==> config.mk <==
export PLATFORM = asap7
export DESIGN_NAME = clk_div_multi
export DESIGN_NICKNAME = d
export VERILOG_FILES = /design/src/rtl/clk_div_multi.sv
export SDC_FILE = /design/constraint.sdc
export NUM_CORES = 1
export LEC_CHECK = 0
export ABC_CLOCK_PERIOD_IN_PS = 290
export BUFFER_PORTS_ARGS = -buffer_cell BUFx2_ASAP7_75t_R
export CELL_PAD_IN_SITES_DETAIL_PLACEMENT = 0
export CELL_PAD_IN_SITES_GLOBAL_PLACEMENT = 1
export CORE_MARGIN = 1
export CORE_UTILIZATION = 50
export CORNER = BC
export DETAILED_ROUTE_END_ITERATION = 7
export GPL_TIMING_DRIVEN = 0
export PLACE_DENSITY = 0.86
export SLEW_MARGIN = 15
export SYNTH_ARGS = -nofsm -noshare
export SYNTH_HDL_FRONTEND = slang
export SYNTH_SLANG_ARGS = --single-unit
==> constraint.sdc <==
# times in ps, capacitances in fF
create_clock -name clk -period 290 [get_ports clk]
set_input_delay 0 -clock clk [delete_from_list [all_inputs] [get_ports clk]]
set_output_delay 0 -clock clk [all_outputs]
set_load 0.5 [all_outputs]
==> src/rtl/clk_div_multi.sv <==
// Multi-channel programmable clock/tick generator: each channel divides clk by a
// runtime-loadable divisor and produces a 50%-duty clock plus a one-cycle tick.
module clk_div_multi #(
    parameter int NUM_CH      = 4,
    parameter int CNT_W       = 32,
    parameter int DEFAULT_DIV = 1
) (
    input  logic              clk,
    input  logic              rst,
    input  logic [NUM_CH-1:0] en,
    input  logic              sync,
    input  logic              load,
    input  logic [3:0]        load_ch,
    input  logic [CNT_W-1:0]  load_val,
    output logic [NUM_CH-1:0] clk_out,
    output logic [NUM_CH-1:0] tick
);

    logic [CNT_W-1:0] div_q   [NUM_CH];
    logic [CNT_W-1:0] count_q [NUM_CH];

    always_ff @(posedge clk) begin
        if (rst) begin
            for (int unsigned i = 0; i < NUM_CH; i++) begin
                div_q[i]   <= CNT_W'(DEFAULT_DIV);
                count_q[i] <= '0;
            end
            clk_out <= '0;
            tick    <= '0;
        end else begin
            for (int unsigned i = 0; i < NUM_CH; i++) begin
                // An out-of-range load_ch never matches any channel, so it is ignored.
                if (load && (load_ch == 4'(i))) begin
                    div_q[i] <= load_val;
                end

                // sync dominates a same-cycle load's phase reset; the divisor write above still lands.
                if (sync) begin
                    count_q[i] <= '0;
                    clk_out[i] <= 1'b0;
                    tick[i]    <= 1'b0;
                end else if (load && (load_ch == 4'(i))) begin
                    count_q[i] <= '0;
                    tick[i]    <= 1'b0;
                end else if (en[i]) begin
                    if (count_q[i] == div_q[i]) begin
                        count_q[i] <= '0;
                        clk_out[i] <= ~clk_out[i];
                        tick[i]    <= 1'b1;
                    end else begin
                        count_q[i] <= count_q[i] + 1'b1;
                        tick[i]    <= 1'b0;
                    end
                end else begin
                    tick[i] <= 1'b0;
                end
            end
        end
    end

endmodule

# [Yosys cells after proc, flatten, opt, wreduce, memory -nomap -nowiden]
# Memories as Yosys holds them, arrays and structs flattened.
# Cells that the tools add are included.
[totals] regBits=8 ramBits=256 output_inout_bits=8 word_cells=153 mem_count=2
[mem_list] memory="count_q" depth=4 width=32 rd=4 rd_ports_with_merged_regs=0 wr=4 line="20" text="logic [CNT_W-1:0] count_q [NUM_CH];"
[mem_list] memory="div_q" depth=4 width=32 rd=4 rd_ports_with_merged_regs=0 wr=4 line="19" text="logic [CNT_W-1:0] div_q [NUM_CH];"
[op_classes] addsub=4 eq_ne=7 n_mux=97 bitwise_logic=28 reduce_logical=10
[op_table] op="2-to-1 mux 32 bit" count=20
[op_table] op="adder 32 x 1 -> 32 bit, second input constant" count=4
[op_table] op="equality test 32 bit" count=4
[op_table] op="2-to-1 mux 1 bit" count=77
[op_table] op="OR 1 bit" count=20
[op_table] op="AND reduction 3 bit" count=4
[op_table] op="equality test 4 x 2 -> 1 bit, second input constant" count=2
[op_table] op="inverter 1 bit" count=8
[op_table] op="equality test 4 x 1 -> 1 bit, second input constant" count=1
[op_table] op="logical AND 1 bit" count=4
[op_table] op="logical NOT 4 bit" count=1
[op_table] op="OR reduction 2 bit" count=1

# [Depth between registers and ports, before layout]
# Gate-level depths: netlist of the first run.
[depth] depth_word=9 depth_mapped=9 ltp_nobuf=6

# [Worst setup path after synthesis of the first run]
# No wires, ideal clock.
[synth_timing] path_type="register -> register" from="mem count_q[3][3]" to="mem count_q[3][12]" t_arrival_ps=240.4 required_time_ps=275.0 setup_slack_ps=34.5 path_stages_with_launch=8 synth_period_minus_slack_ps=255.5 path_cell_list="DFFHQNx1 > OR4x1 > OR5x1 > AO21x1 > BUFx2 > OR4x1 > XOR2x2 > AND2x2"
[synth_lines] item="start: declaration" line="20"

==> results by stage, run 1 <==
Clock tree:
- The cell at the root of the clock tree is BUFx4_ASAP7_75t_R.
- The deepest level of the CTS H-tree is 1.
- The post-CTS clock slew at the launch and capture registers of the worst setup and hold paths is 13 ps.
- The number of setup buffers added after CTS is 0.
- For the worst-skew pair, the clock arrives at the later sink with an insertion delay of roughly 80 ps.
- The buffer levels on the longest clock path is 3.
- TritonCTS built the clock tree.
- Buffers inserted during clock tree synthesis total 31.
- The clock net sink count is 264.

Hold path:
- The worst hold path terminates at count_q[0][0]$_SDFFCE_PN0P_.
- The class of the worst hold path is input pin to flip-flop.
- The start point of the worst hold path is en[0].
- Counting instances, the worst hold path has a depth of 7.

Finish:
- The library cells used most frequently in the layout, excluding fill and tap cells, are 382 x BUFx2_ASAP7_75t_R, 264 x DFFHQNx1_ASAP7_75t_R, 142 x OA211x2_ASAP7_75t_R, 141 x NAND2x1_ASAP7_75t_R, 126 x INVx1_ASAP7_75t_R.
- Summing all non-filler instances in the final layout gives an area of 237 um2.
- Relative to the synthesized area, the layout overhead comes to 17.3%.
- The share of layout cells above drive strength 1 is 0.463.
- The total inserted antenna cells is 0.
- The library cell used most frequently in the layout, excluding fill and tap cells, is BUFx2_ASAP7_75t_R.
- For this run, the share of the core covered by cells in the final layout is 0.592.
- The count of filler cells inserted in the layout is 1944.
- The layout net count is between 1500 and 2000.

STA:
- The total count of max-transition violations in the final report is 0.
- The actual transition at the worst max-transition pin is 67.3 ps.
- Summed over all failing endpoints, the final setup total negative slack is 0 ps.
- The post-route minimum period is roughly 270 ps.
- In this run the tightest slew margin relative to its limit is 0.790.
- In the finished design, the share of the clock period the worst path needs comes to 0.938.
- Setup repair after global routing left no endpoint under its margin.
- The final count of hold timing violations is 0.
- Setup violations remaining at the end of the flow were counted as 0.
- Based on the critical path, the design can be clocked at up to 3680 MHz.
- The post-route clock skew is 6.11 ps.
- Hold is met by between 6 and 7 ps.

Yosys:
- The number of nets in the synthesized netlist is 1545.
- The count of cell types in the netlist is 41.
- The synthesized cell area is about 200 um2.
- For this run, the register share of the synthesized area comes to 0.381.
- The total of flip-flops plus latches after synthesis is between 200 and 300.
- The count of mapped cells out of synthesis is 1501.
- In the synthesized netlist the dominant register cell turns out to be DFFHQNx1_ASAP7_75t_R.
- The synthesized area per cell is 0.135 um2.
- The number of warnings printed during yosys synthesis is 1.
- The share of synthesized flip-flops with an asynchronous set or reset is 0.

Placement:
- Once detailed placement completed, the half-perimeter wirelength came to 3.37 mm.
- The routability-driven placement congestion ratio is between 0.5 and 0.6.
- The number of buffer cells added on primary ports is 51.
- The placed instances occupy a cell area of 210 um2.

Critical path:
- By startpoint and endpoint, the worst setup path is classified as flip-flop to flip-flop.
- Traced cell by cell, the critical path runs through XOR2x2, OR4x1, OR5x1, OR5x1, BUFx3, AND2x2, BUFx2, AND2x2.
- In this design, the stage delay of the slowest critical-path cell is 56 ps.
- Data on the critical path arrives at its endpoint at approximately 350 ps.
- The data required time at the worst endpoint is 365 ps.
- The worst register-to-register path begins at count_q[3][0]$_SDFFCE_PN0P_.
- The depth of the worst register-to-register path is 8.
- Together, buffers and inverters on the worst path number 2.
- Among all stages on the critical path, the largest delay is contributed by DFFHQNx1_ASAP7_75t_R.
- The startpoint class of the critical path is a flip-flop.
- The reg2reg setup slack is 18 ps.
- The launching element of the worst setup path is count_q[3][0]$_SDFFCE_PN0P_.
- The kind of cell with the highest combined delay on the critical path is simple AND/OR/NAND/NOR gates.
- The kind of end point of the critical path is a flip-flop.
- In this run the critical register-to-register path is captured at count_q[3][31]$_SDFFCE_PN0P_.
- The maximum fanout along the worst path is 10.

Route:
- The detailed router finished its first iteration with 387 violations.
- The number of search-and-repair iterations in the first detailed-routing pass is 5.
- The total routed wire length on the M2 layer is 1.88 mm.
- For this block, the routed nets add up to 4.98 mm of wire.
- The routed design uses 2.54 mm of M3 wire.
- The highest routed metal layer is M5.
- The wire length on M4 is between 400 and 500 um.
- For this run, design rule violations remaining after detail routing come to 0.
- The routed via count divided by cell count is 7.83.
- The via count is 15600.
- The average wire length per cell after detail routing is 2.50 um.
- Once detail routing completed, the nets flagged for antenna violations numbered 0.

Floorplanning:
- The die span in y is 22.1 um.
- The row count is 74.
- The die area is 489 um2.
- From left edge to right edge, the die measures 22.1 um.
- For this configuration, the core starts out at a cell density of 0.505.
- The placeable core region is about 400 um2.
- The total I/O pin count is 52.

Global routing:
- The total congestion overflow after global routing is 0.
- The all-layer global routing usage is 0.121.
- Entering global routing, the biggest net connects 16 pins.
- The number of global-route vias before repair is 14100.
- The first-pass GRT wire length is 7.50 mm.

Run status:
- The run finished with clean final reports.

Flow run:
- The max-cap check violation count is 0.

Power:
- The total power per unit cell area is about 13000 nW/um2.
- Across the VDD grid, the largest voltage drop is 4.70 mV.
- The static leakage is about 0.16 uW.
- Total power for the finished layout comes to 3150 uW.
## worst max path at each step
stage	end	depth (start not counted)	slack, ps
3_5_place_dp	count_q[3][12]$_SDFFCE_PN0P_	7	22
6_report	count_q[3][31]$_SDFFCE_PN0P_	8	18
2_1_floorplan	count_q[3][12]$_SDFFCE_PN0P_	7	35
4_1_cts	count_q[3][30]$_SDFFCE_PN0P_	8	20
5_1_grt	count_q[3][31]$_SDFFCE_PN0P_	8	12
3_3_place_gp	count_q[3][12]$_SDFFCE_PN0P_	7	22
## Yosys cell counts, types with 4 or more instances
library cell	number	area share
INVx1_ASAP7_75t_R	126	0.027
BUFx3_ASAP7_75t_R	4	0.0017
NOR2x1_ASAP7_75t_R	48	0.021
XNOR2x2_ASAP7_75t_R	62	0.049
OR5x1_ASAP7_75t_R	19	0.011
AND3x1_ASAP7_75t_R	39	0.017
DFFHQNx1_ASAP7_75t_R	264	0.38
AND2x2_ASAP7_75t_R	34	0.015
NOR3x1_ASAP7_75t_R	9	0.0071
OA21x2_ASAP7_75t_R	46	0.023
OR2x2_ASAP7_75t_R	33	0.014
AND4x1_ASAP7_75t_R	36	0.018
BUFx6f_ASAP7_75t_R	4	0.0029
OAI22x1_ASAP7_75t_R	14	0.010
OR3x1_ASAP7_75t_R	65	0.028
OA211x2_ASAP7_75t_R	142	0.082
NAND2x1_ASAP7_75t_R	141	0.061
AND5x1_ASAP7_75t_R	8	0.0046
AOI21x1_ASAP7_75t_R	12	0.0069
OAI21x1_ASAP7_75t_R	35	0.020
XOR2x2_ASAP7_75t_R	83	0.066
AO221x1_ASAP7_75t_R	6	0.0043
AO21x1_ASAP7_75t_R	43	0.019
OR4x1_ASAP7_75t_R	75	0.038
AO22x1_ASAP7_75t_R	15	0.0097
BUFx2_ASAP7_75t_R	92	0.033
AO32x1_ASAP7_75t_R	32	0.018
## area by class of cell
cell class | count | area (um2) | area share
buffer | 101 | 7.76 | 0.0327
sequential | 264 | 77.0 | 0.325
timing repair buffer | 287 | 20.9 | 0.0882
clock inverter | 5 | 0.365 | 0.00154
tap | 148 | 4.32 | 0.0182
clock buffer | 53 | 9.33 | 0.0394
inverter | 126 | 5.51 | 0.0232
multi-input combinational | 1010 | 112 | 0.472
## registers in the layout, indices dropped and copies added, names as in the netlist
register and cells:
count_q 128, clk_out 4, div_q 128, tick 4
## layer usage
layer	up-vias	global-route usage
M7	-	0
M6	0	0
M5	0	0.0226
M4	124	0.0182
M3	975	0.260
M2	8547	0.281
M1	5968	-
## metrics by stage
step | setup slack, ps | std cells
6_report | 18.0 | 1994
5_1_grt | 12.1 | 1994
4_1_cts | 20.1 | 1994
3_5_place_dp | 22.3 | 1700
3_3_place_gp | 22.3 | 1700
2_1_floorplan | 34.5 | 1501
## cell families after synthesis
logic type | count (synthesis) | synth area share
XOR/XNOR | 146 | 0.116
flip-flops | 264 | 0.381
buffers and inverters | 227 | 0.0656
AO/OA/AOI/OAI | 353 | 0.201
AND/OR/NAND/NOR | 511 | 0.237
## worst reg2reg max path, stage delays in order (launching register included)
cell	delay (ps)
DFFHQNx1_ASAP7_75t_R	56
XOR2x2_ASAP7_75t_R	28
OR4x1_ASAP7_75t_R	28
OR5x1_ASAP7_75t_R	32
OR5x1_ASAP7_75t_R	27
BUFx3_ASAP7_75t_R	20
AND2x2_ASAP7_75t_R	27
BUFx2_ASAP7_75t_R	27
AND2x2_ASAP7_75t_R	23
## what timing repair did
item / in CTS / in global routing
endpoints found under the hold margin: 229 / 0
resized for setup: 0 / 0
hold buffers: 236 / 0
setup endpoints to repair: 0 / 0
## where the power goes
part / internal, uW / switching (uW)
Combinational: 174 / 152
Clock: 849 / 542
Sequential: 1410 / 22.8
Total: 2430 / 717
Power figures use the tool's default switching activity.
==> run 2: changes to the inputs <==
--- a/config.mk
+++ b/config.mk
@@ -6,4 +6,5 @@
 export NUM_CORES = 1
 export LEC_CHECK = 0
+export ABC_AREA = 0
 export ABC_CLOCK_PERIOD_IN_PS = 290
 export BUFFER_PORTS_ARGS = -buffer_cell BUFx2_ASAP7_75t_R
==> constraint.sdc (replaced) <==
# times in ps, capacitances in fF
create_clock -name clk -period 290 [get_ports clk]
set_input_delay 29 -clock clk [delete_from_list [all_inputs] [get_ports clk]]
set_output_delay 29 -clock clk [all_outputs]
set_load 0.5 [all_outputs]
==> run 2 against run 1 <==
Effect of this change:
- cell count shrank 6.3%
- highest routed layer unchanged
- die area stayed put
- critical path type unchanged
- register-to-register slack about the same
- first-iteration DRC count shrank 1.0%
- utilization fell by 2.3 points
- sequential share of layout area is 1.3 points higher
- cell area decreased by 3.9%
- setup slack got worse by 1.2 ps
==> results by stage, run 2 (synthesized netlist as in run 1, its figures left out) <==
Placement:
- The placed instance count is 1700 (unchanged).
- The sum of net half-perimeters after detailed placement is 3.37 mm (unchanged).
- The placed cell area was 210 um2 (unchanged).
- The number of buffer cells added on primary ports is 51 (unchanged).
- The routability-driven placement congestion ratio came to 0.570 (unchanged).

Floorplanning:
- The total I/O pin count came to 52 (unchanged).
- The row count was 74 (unchanged).
- The starting density of the core is 0.505 (unchanged).
- The die span in y is 22.1 um (unchanged).
- The die area is 489 um2 (unchanged).
- The x dimension of the die is 22.1 um (unchanged).
- The placeable core region came to 400 um2 (unchanged).

Hold path:
- The path class of the tightest hold or removal check is input pin to flip-flop.
- The worst hold path cell count is 4 (-3).

Critical path:
- The worst setup path is launched from a flip-flop.
- The depth of the worst register-to-register path is 8 (unchanged).
- The stage delay of the slowest cell on the critical path is 56 ps (about the same).
- By startpoint and endpoint, the worst setup path is classified as flip-flop to flip-flop.
- The maximum fanout along the worst path is 10 (unchanged).
- The data required time at the worst endpoint is 363 ps (about the same).
- The signal on the critical path passes through XOR2x2, OR4x1, OR5x1, OR5x1, BUFx3, AND2x2, BUFx2, AND2x2.
- The signal arrival time at the worst endpoint is 346 ps (about the same).
- The worst setup path is captured at a flip-flop.
- The number of buffer and inverter stages on the critical path was 2 (unchanged).
- On the critical path the largest part of the delay comes from simple AND/OR/NAND/NOR gates.
- The cell at the slowest stage of the critical path is DFFHQNx1_ASAP7_75t_R.
- The instance count on the critical path came to 8 (unchanged).

STA:
- The tightest slew margin relative to the limit is 0.780 (-0.00977).
- The final count of hold timing violations is 0 (unchanged).
- The share of the cycle needed by the critical path after routing was 0.942 (+0.00413).
- The worst hold slack is 4.37 ps (-1.97 ps).
- The setup total negative slack is 0 ps (unchanged).
- Setup repair after global routing left no endpoint under its margin.
- The setup-violating endpoint count in the final report is 0 (unchanged).
- The total count of max-transition violations in the final report came to 0 (unchanged).
- The actual transition at the worst max-transition pin is 70.4 ps (+3.13 ps).
- The post-route minimum period is 273 ps (+1.20 ps).
- The post-route clock skew is 5.80 ps (-0.313 ps).
- The achievable clock frequency is 3660 MHz (-0.44%).

Global routing:
- The all-layer global routing usage came to 0.114 (-0.00635).
- The total congestion overflow after global routing is 0 (unchanged).
- The number of global-route vias before repair is 13200 (-6.5%).
- The first-pass GRT wire length is 7.09 mm (-5.5%).
- The maximum number of pins on one net before global-route repair came to 16 (unchanged).

Route:
- The number of DRC violations after detailed-routing iteration 0 came to 383 (-1.0%).
- The average wire length per cell after detail routing is 2.55 um (+2.2%).
- The total routed wire length on the M2 layer is 1.85 mm (-1.9%).
- The routed via count divided by cell count is 8.02 (+2.5%).
- The DRC violation count after routing is 0 (unchanged).
- The total detailed-routing wirelength came to 4.77 mm (-4.2%).
- The wire length on M4 is 368 um (-14%).
- The via count came to 15000 (-4.0%).
- The antenna violation net count after detailed routing was 0 (unchanged).
- The M3 wirelength from detailed routing came to 2.45 mm (-3.7%).
- The number of search-and-repair iterations in the first detailed-routing pass is 6 (+1).

Run status:
- The run finished with clean final reports.

Finish:
- The largest registers in the layout are count_q (128), div_q (128).
- The most common cell after layout, fill and taps aside is DFFHQNx1_ASAP7_75t_R.
- The layout net count is 1739 (-6.8%).
- The final cell count without fillers came to 1868 (-6.3%).
- The post-route cell area is 228 um2 (-3.9%).
- In the layout the commonest cells are 264 x DFFHQNx1_ASAP7_75t_R, 256 x BUFx2_ASAP7_75t_R, 142 x OA211x2_ASAP7_75t_R, 141 x NAND2x1_ASAP7_75t_R, 126 x INVx1_ASAP7_75t_R.
- The total inserted antenna cells was 0 (unchanged).
- The layout-stage area growth over the synthesis result is 12.7%.
- The share of layout cells above drive strength 1 came to 0.424 (-0.0393).

Clock tree:
- The post-CTS clock slew at the launch and capture registers of the worst setup and hold paths is 13 ps (about the same).
- The number of clock buffers inserted by TritonCTS is 31 (unchanged).
- The post-cts gate resize count was 0 (unchanged).
- The buffer levels on the longest clock path is 3 (unchanged).
- The TritonCTS clock tree is built.
- The clock net sink count is 264 (unchanged).
- The clock latency on the worst-skew pair was 79 ps (about the same).
- The root buffer cell chosen for the clock tree is BUFx4_ASAP7_75t_R.
- The deepest level of the CTS H-tree is 1 (unchanged).

Power:
- The static leakage came to 0.152 uW (-4.0%).
- The total power per unit cell area is 13600 nW/um2 (+2.8%).
- The peak supply drop was 4.55 mV (-3.1%).

Flow run:
- The max-cap check violation count was 0 (unchanged).
[run 2: cell count changes in the layout (fill, tap and decap cells not counted), sizes merged]
cell and change:
BUF -126
[run 2: area by class of cell]
class                           instances  area, um2
Tap cell                              148       4.32
Sequential cell                       264       77.0
Clock inverter                          5      0.365
Multi-Input combinational cell       1010        112
Buffer                                101       7.76
Inverter                              126       5.51
Fill cell                            1991        172
Clock buffer                           53       9.33
Timing Repair Buffer                  161       11.7
[run 2: through the flow]
step	util	worst slack (ps)	power (uW)
2_1_floorplan	-	34.5	1670
3_3_place_gp	0.525	20.5	1730
3_5_place_dp	0.525	19.1	1730
4_1_cts	0.566	20.1	3100
5_1_grt	0.569	11.7	3170
6_report	0.569	16.8	3110
[run 2: timing repair]
item / 4_1_cts / 5_1_grt
endpoints found under the hold margin: 147 / 39
hold buffers: 91 / 19
setup buffers: 0 / 0
[run 2: power breakdown]
group,switching (uW),total [uW],leakage [uW],internal (uW)
Combinational,143,293,0.101,150
Clock,537,1390,0.00853,849
Sequential,22.6,1430,0.0433,1410
[run 2: metal layers]
metal	vias up	share of wire	global-route usage
M7	-	0	0
M6	0	0	0
M5	0	0.023	0.0194
M4	104	0.077	0.0168
M3	836	0.51	0.246
M2	8334	0.39	0.270
M1	5716	-	-
[run 2: final timing paths]
check                                       to  slack [ps]                         from
setup reg to reg  count_q[3][31]$_SDFFCE_PN0P_          17  count_q[3][0]$_SDFFCE_PN0P_
setup / recovery  count_q[3][31]$_SDFFCE_PN0P_          17  count_q[3][0]$_SDFFCE_PN0P_
hold reg to reg    count_q[0][3]$_SDFFCE_PN0P_          43  count_q[0][3]$_SDFFCE_PN0P_
hold / removal      div_q[0][14]$_SDFFCE_PN0P_           4                 load_val[14]
[run 2: worst register-to-register path: stages (launching register included)]
cell and delay [ps]:
DFFHQNx1_ASAP7_75t_R 56, XOR2x2_ASAP7_75t_R 28, OR4x1_ASAP7_75t_R 28, OR5x1_ASAP7_75t_R 32, OR5x1_ASAP7_75t_R 27, BUFx3_ASAP7_75t_R 20
AND2x2_ASAP7_75t_R 28, BUFx2_ASAP7_75t_R 27, AND2x2_ASAP7_75t_R 23
==> run 3: changes to the inputs <==
- ABC_AREA: 0 -> 1
==> run 3 against run 2 <==
Effect of this change:
- total power shrank 9.6%
- via count grew 0.80%
- register-to-register slack better by 22 ps
- cell count increased by 17%
- cell area up 16%
- non-clock buffer count shrank 37
- utilization is 2.2 points lower
- routed wire length grew 0.38%
- critical endpoint is now count_q[3][23]$_SDFFCE_PN0P_
- largest power group unchanged
==> results by stage, run 3 <==
Route:
- The M3 wirelength from detailed routing is 2.32 mm (-5.3%).
- The number of DRC violations after detailed-routing iteration 0 was 194 (-49%).
- The total routed wire length on the M2 layer is 2.01 mm (+9.0%).
- The routed via count divided by cell count is 6.91 (-14%).
- The total detailed-routing wirelength is 4.79 mm (+0.38%).
- The average wire length per cell after detail routing is 2.19 um (-14%).
- The DRC violation count after routing is 0 (unchanged).
- The wire length on M4 is 324 um (-12%).
- The antenna violation net count after detailed routing is 0 (unchanged).
- The via count is 15100 (+0.80%).
- The number of search-and-repair iterations in the first detailed-routing pass was 3 (-3).

Yosys:
- The commonest register cell after synthesis is DFFHQNx1_ASAP7_75t_R.
- The synthesized area per cell is 0.130 um2 (-3.2%).
- The count of cell types in the netlist is 36 (-12%).
- After synthesis, the cell types taking the most area are DFFHQNx1_ASAP7_75t_R 32%, XOR2x2_ASAP7_75t_R 11%, NAND2x1_ASAP7_75t_R 8.9%.
- The commonest cells after synthesis are 284 x INVx1_ASAP7_75t_R, 264 x DFFHQNx1_ASAP7_75t_R, 247 x NAND2x1_ASAP7_75t_R.
- The share of the yosys chip area belonging to registers is 0.316 (-0.0648).
- The number of warnings printed during yosys synthesis is 1 (unchanged).
- The most numerous cell in the Yosys netlist is INVx1_ASAP7_75t_R.
- Summed over all instances, the cell type with the most area after synthesis is DFFHQNx1_ASAP7_75t_R.
- The total of flip-flops plus latches after synthesis is 264 (unchanged).
- The count of mapped cells out of synthesis is 1869 (+25%).
- The share of synthesized flip-flops with an asynchronous set or reset is 0 (unchanged).
- The total nets after synthesis is 1913 (+24%).
- The top cell type's share of synthesized area is 0.316 (-0.0648).
- The synthesized cell area was 244 um2 (+20%).

Floorplanning:
- The die area came to 579 um2 (+19%).
- The die span in y is 24.1 um (+8.9%).
- The placeable core region was 482 um2 (+20%).
- The row count was 81 (+9.5%).
- The starting density of the core is 0.506 (about the same).
- The x dimension of the die came to 24.1 um (+8.9%).
- The total I/O pin count is 52 (unchanged).

Hold path:
- The class of the worst hold path is input pin to flip-flop.

Global routing:
- The all-layer global routing usage was 0.0990 (-0.0153).
- The first-pass GRT wire length is 7.32 mm (+3.3%).
- The total congestion overflow after global routing is 0 (unchanged).
- The number of global-route vias before repair came to 14000 (+6.5%).
- The maximum number of pins on one net before global-route repair came to 24 (+8).

Clock tree:
- The deepest level of the CTS H-tree is 1 (unchanged).
- The clock net sink count is 264 (unchanged).
- The cell at the root of the clock tree is BUFx8_ASAP7_75t_R.
- TritonCTS built the clock tree.
- The clock latency on the worst-skew pair is 68 ps (-11 ps).
- The post-cts gate resize count came to 0 (unchanged).
- The number of clock buffers inserted by TritonCTS is 16 (-48%).
- The buffer levels on the longest clock path is 3 (unchanged).
- The post-CTS clock slew at the launch and capture registers of the worst setup and hold paths is 17 ps (+4 ps).

Critical path:
- The worst setup path is captured at a flip-flop.
- The signal arrival time at the worst endpoint is 303 ps (-43 ps).
- The class of the most critical setup path is flip-flop to flip-flop.
- The startpoint class of the critical path is a flip-flop.
- The maximum fanout along the worst path was 10 (unchanged).
- The data required time at the worst endpoint is 342 ps (-22 ps).

Finish:
- The top cell types in the final layout, fill and taps aside, are 284 x INVx1_ASAP7_75t_R, 264 x DFFHQNx1_ASAP7_75t_R, 247 x NAND2x1_ASAP7_75t_R, 234 x NOR2x1_ASAP7_75t_R, 184 x BUFx2_ASAP7_75t_R.
- The flip-flop and latch area is 77.0 um2 (unchanged).
- The count of filler cells inserted in the layout is 2447 (+23%).
- The layout net count is 2060 (+18%).
- The total inserted antenna cells is 0 (unchanged).
- Leaving out fill and tap cells, the most frequent cell in the layout is INVx1_ASAP7_75t_R.
- The multi-input gate area in the final layout is 145 um2 (+29%).
- The layout-stage area growth over the synthesis result is 8.29%.
- In the final layout, the registers with the most flip-flops are count_q (128), div_q (128).
- The share of layout cells above drive strength 1 was 0.288 (-0.136).

STA:
- The tightest slew margin relative to the limit came to 0.701 (-0.0790).
- The achievable clock frequency is 3980 MHz (+8.7%).
- The setup total negative slack was 0 ps (unchanged).
- Setup repair after global routing left no endpoint under its margin.
- The post-route clock skew is 7.33 ps (+1.54 ps).
- The post-route minimum period is 251 ps (-21.9 ps).
- The final count of hold timing violations is 0 (unchanged).
- The actual transition at the worst max-transition pin is 95.7 ps (+25.3 ps).
- The total count of max-transition violations in the final report was 0 (unchanged).
- The setup-violating endpoint count in the final report is 0 (unchanged).
- The share of the cycle needed by the critical path after routing is 0.867 (-0.0754).

Placement:
- The routability-driven placement congestion ratio came to 0.567 (-0.49%).
- The number of buffer cells added on primary ports was 49 (-3.9%).
- The sum of net half-perimeters after detailed placement was 3.60 mm (+6.9%).

Power:
- The power consumption came to 2810 uW (-9.6%).
- The total power per unit cell area is 10700 nW/um2 (-22%).
- The peak supply drop is 8.37 mV (+84%).
- The static leakage is 0.173 uW (+13%).

Run status:
- The run finished with clean final reports.

Flow run:
- The max-cap check violation count is 0 (unchanged).
-- run 3: cell families after synthesis --
family	synth area share
AO/OA/AOI/OAI	0.152
XOR/XNOR	0.189
buffers and inverters	0.0898
flip-flops	0.316
AND/OR/NAND/NOR	0.253
-- run 3: layout make-up --
class                      count  area share
multi-input combinational   1220       0.549
sequential                   264       0.292
inverter                     289      0.0488
timing repair buffer         129      0.0357
buffer                        96      0.0342
clock buffer                  22      0.0212
tap                          162      0.0179
clock inverter                 6     0.00182
-- run 3: worst paths after layout --
check                                             startpoint                           end  slack [ps]  cells after the start
worst max register to register  count_q[3][11]$_SDFFCE_PN0P_  count_q[3][23]$_SDFFCE_PN0P_          39                     10
worst min-delay path                                   en[3]            tick[3]$_SDFF_PP0_           3                      4
worst min register to register     div_q[0][0]$_SDFFCE_PN1P_     div_q[0][0]$_SDFFCE_PN1P_          43                      1
worst max-delay path            count_q[3][11]$_SDFFCE_PN0P_  count_q[3][23]$_SDFFCE_PN0P_          39                     10
-- run 3: report_power, final --
part           total (uW)  switching [uW]  internal [uW]
clock network        1060             512            543
logic                 344             197            147
registers            1410            11.8           1400
-- run 3: repair_timing --
action                    in CTS  in global routing
hold endpoints to repair     143                  1
hold buffers                  79                  1
setup buffers                  0                  0
-- run 3: metal layers --
metal / GRT usage / share of wire / vias to the layer above
M7: 0 / 0 / -
M6: 0 / 0 / 2
M5: 0.0193 / 0.028 / 2
M4: 0.0150 / 0.068 / 86
M3: 0.203 / 0.48 / 553
M2: 0.243 / 0.42 / 8327
M1: - / - / 6140
-- run 3: worst max-delay path: stages, from the launching register on --
cell and delay [ps]:
DFFHQNx1_ASAP7_75t_R 40, BUFx6f_ASAP7_75t_R 17, XNOR2x2_ASAP7_75t_R 25, NAND2x1_ASAP7_75t_R 10
NOR2x1_ASAP7_75t_R 9, NAND2x1_ASAP7_75t_R 13, NOR2x1_ASAP7_75t_R 17, AOI21x1_ASAP7_75t_R 45
INVx6_ASAP7_75t_R 21, BUFx12f_ASAP7_75t_R 21, OAI22x1_ASAP7_75t_R 9
-- run 3: through the flow --
step            util  area, um2  hold WS (ps)  setup slack, ps  instances
5_1_grt        0.547        264          1.33             31.1       2188
6_report       0.547        264          3.01             38.6       2188
3_5_place_dp   0.523        252          42.0             43.5       2080
3_3_place_gp   0.523        252          41.9             44.6       2080
2_1_floorplan      -        244          29.0             65.0       1869
4_1_cts        0.547        264        0.0335             42.0       2187
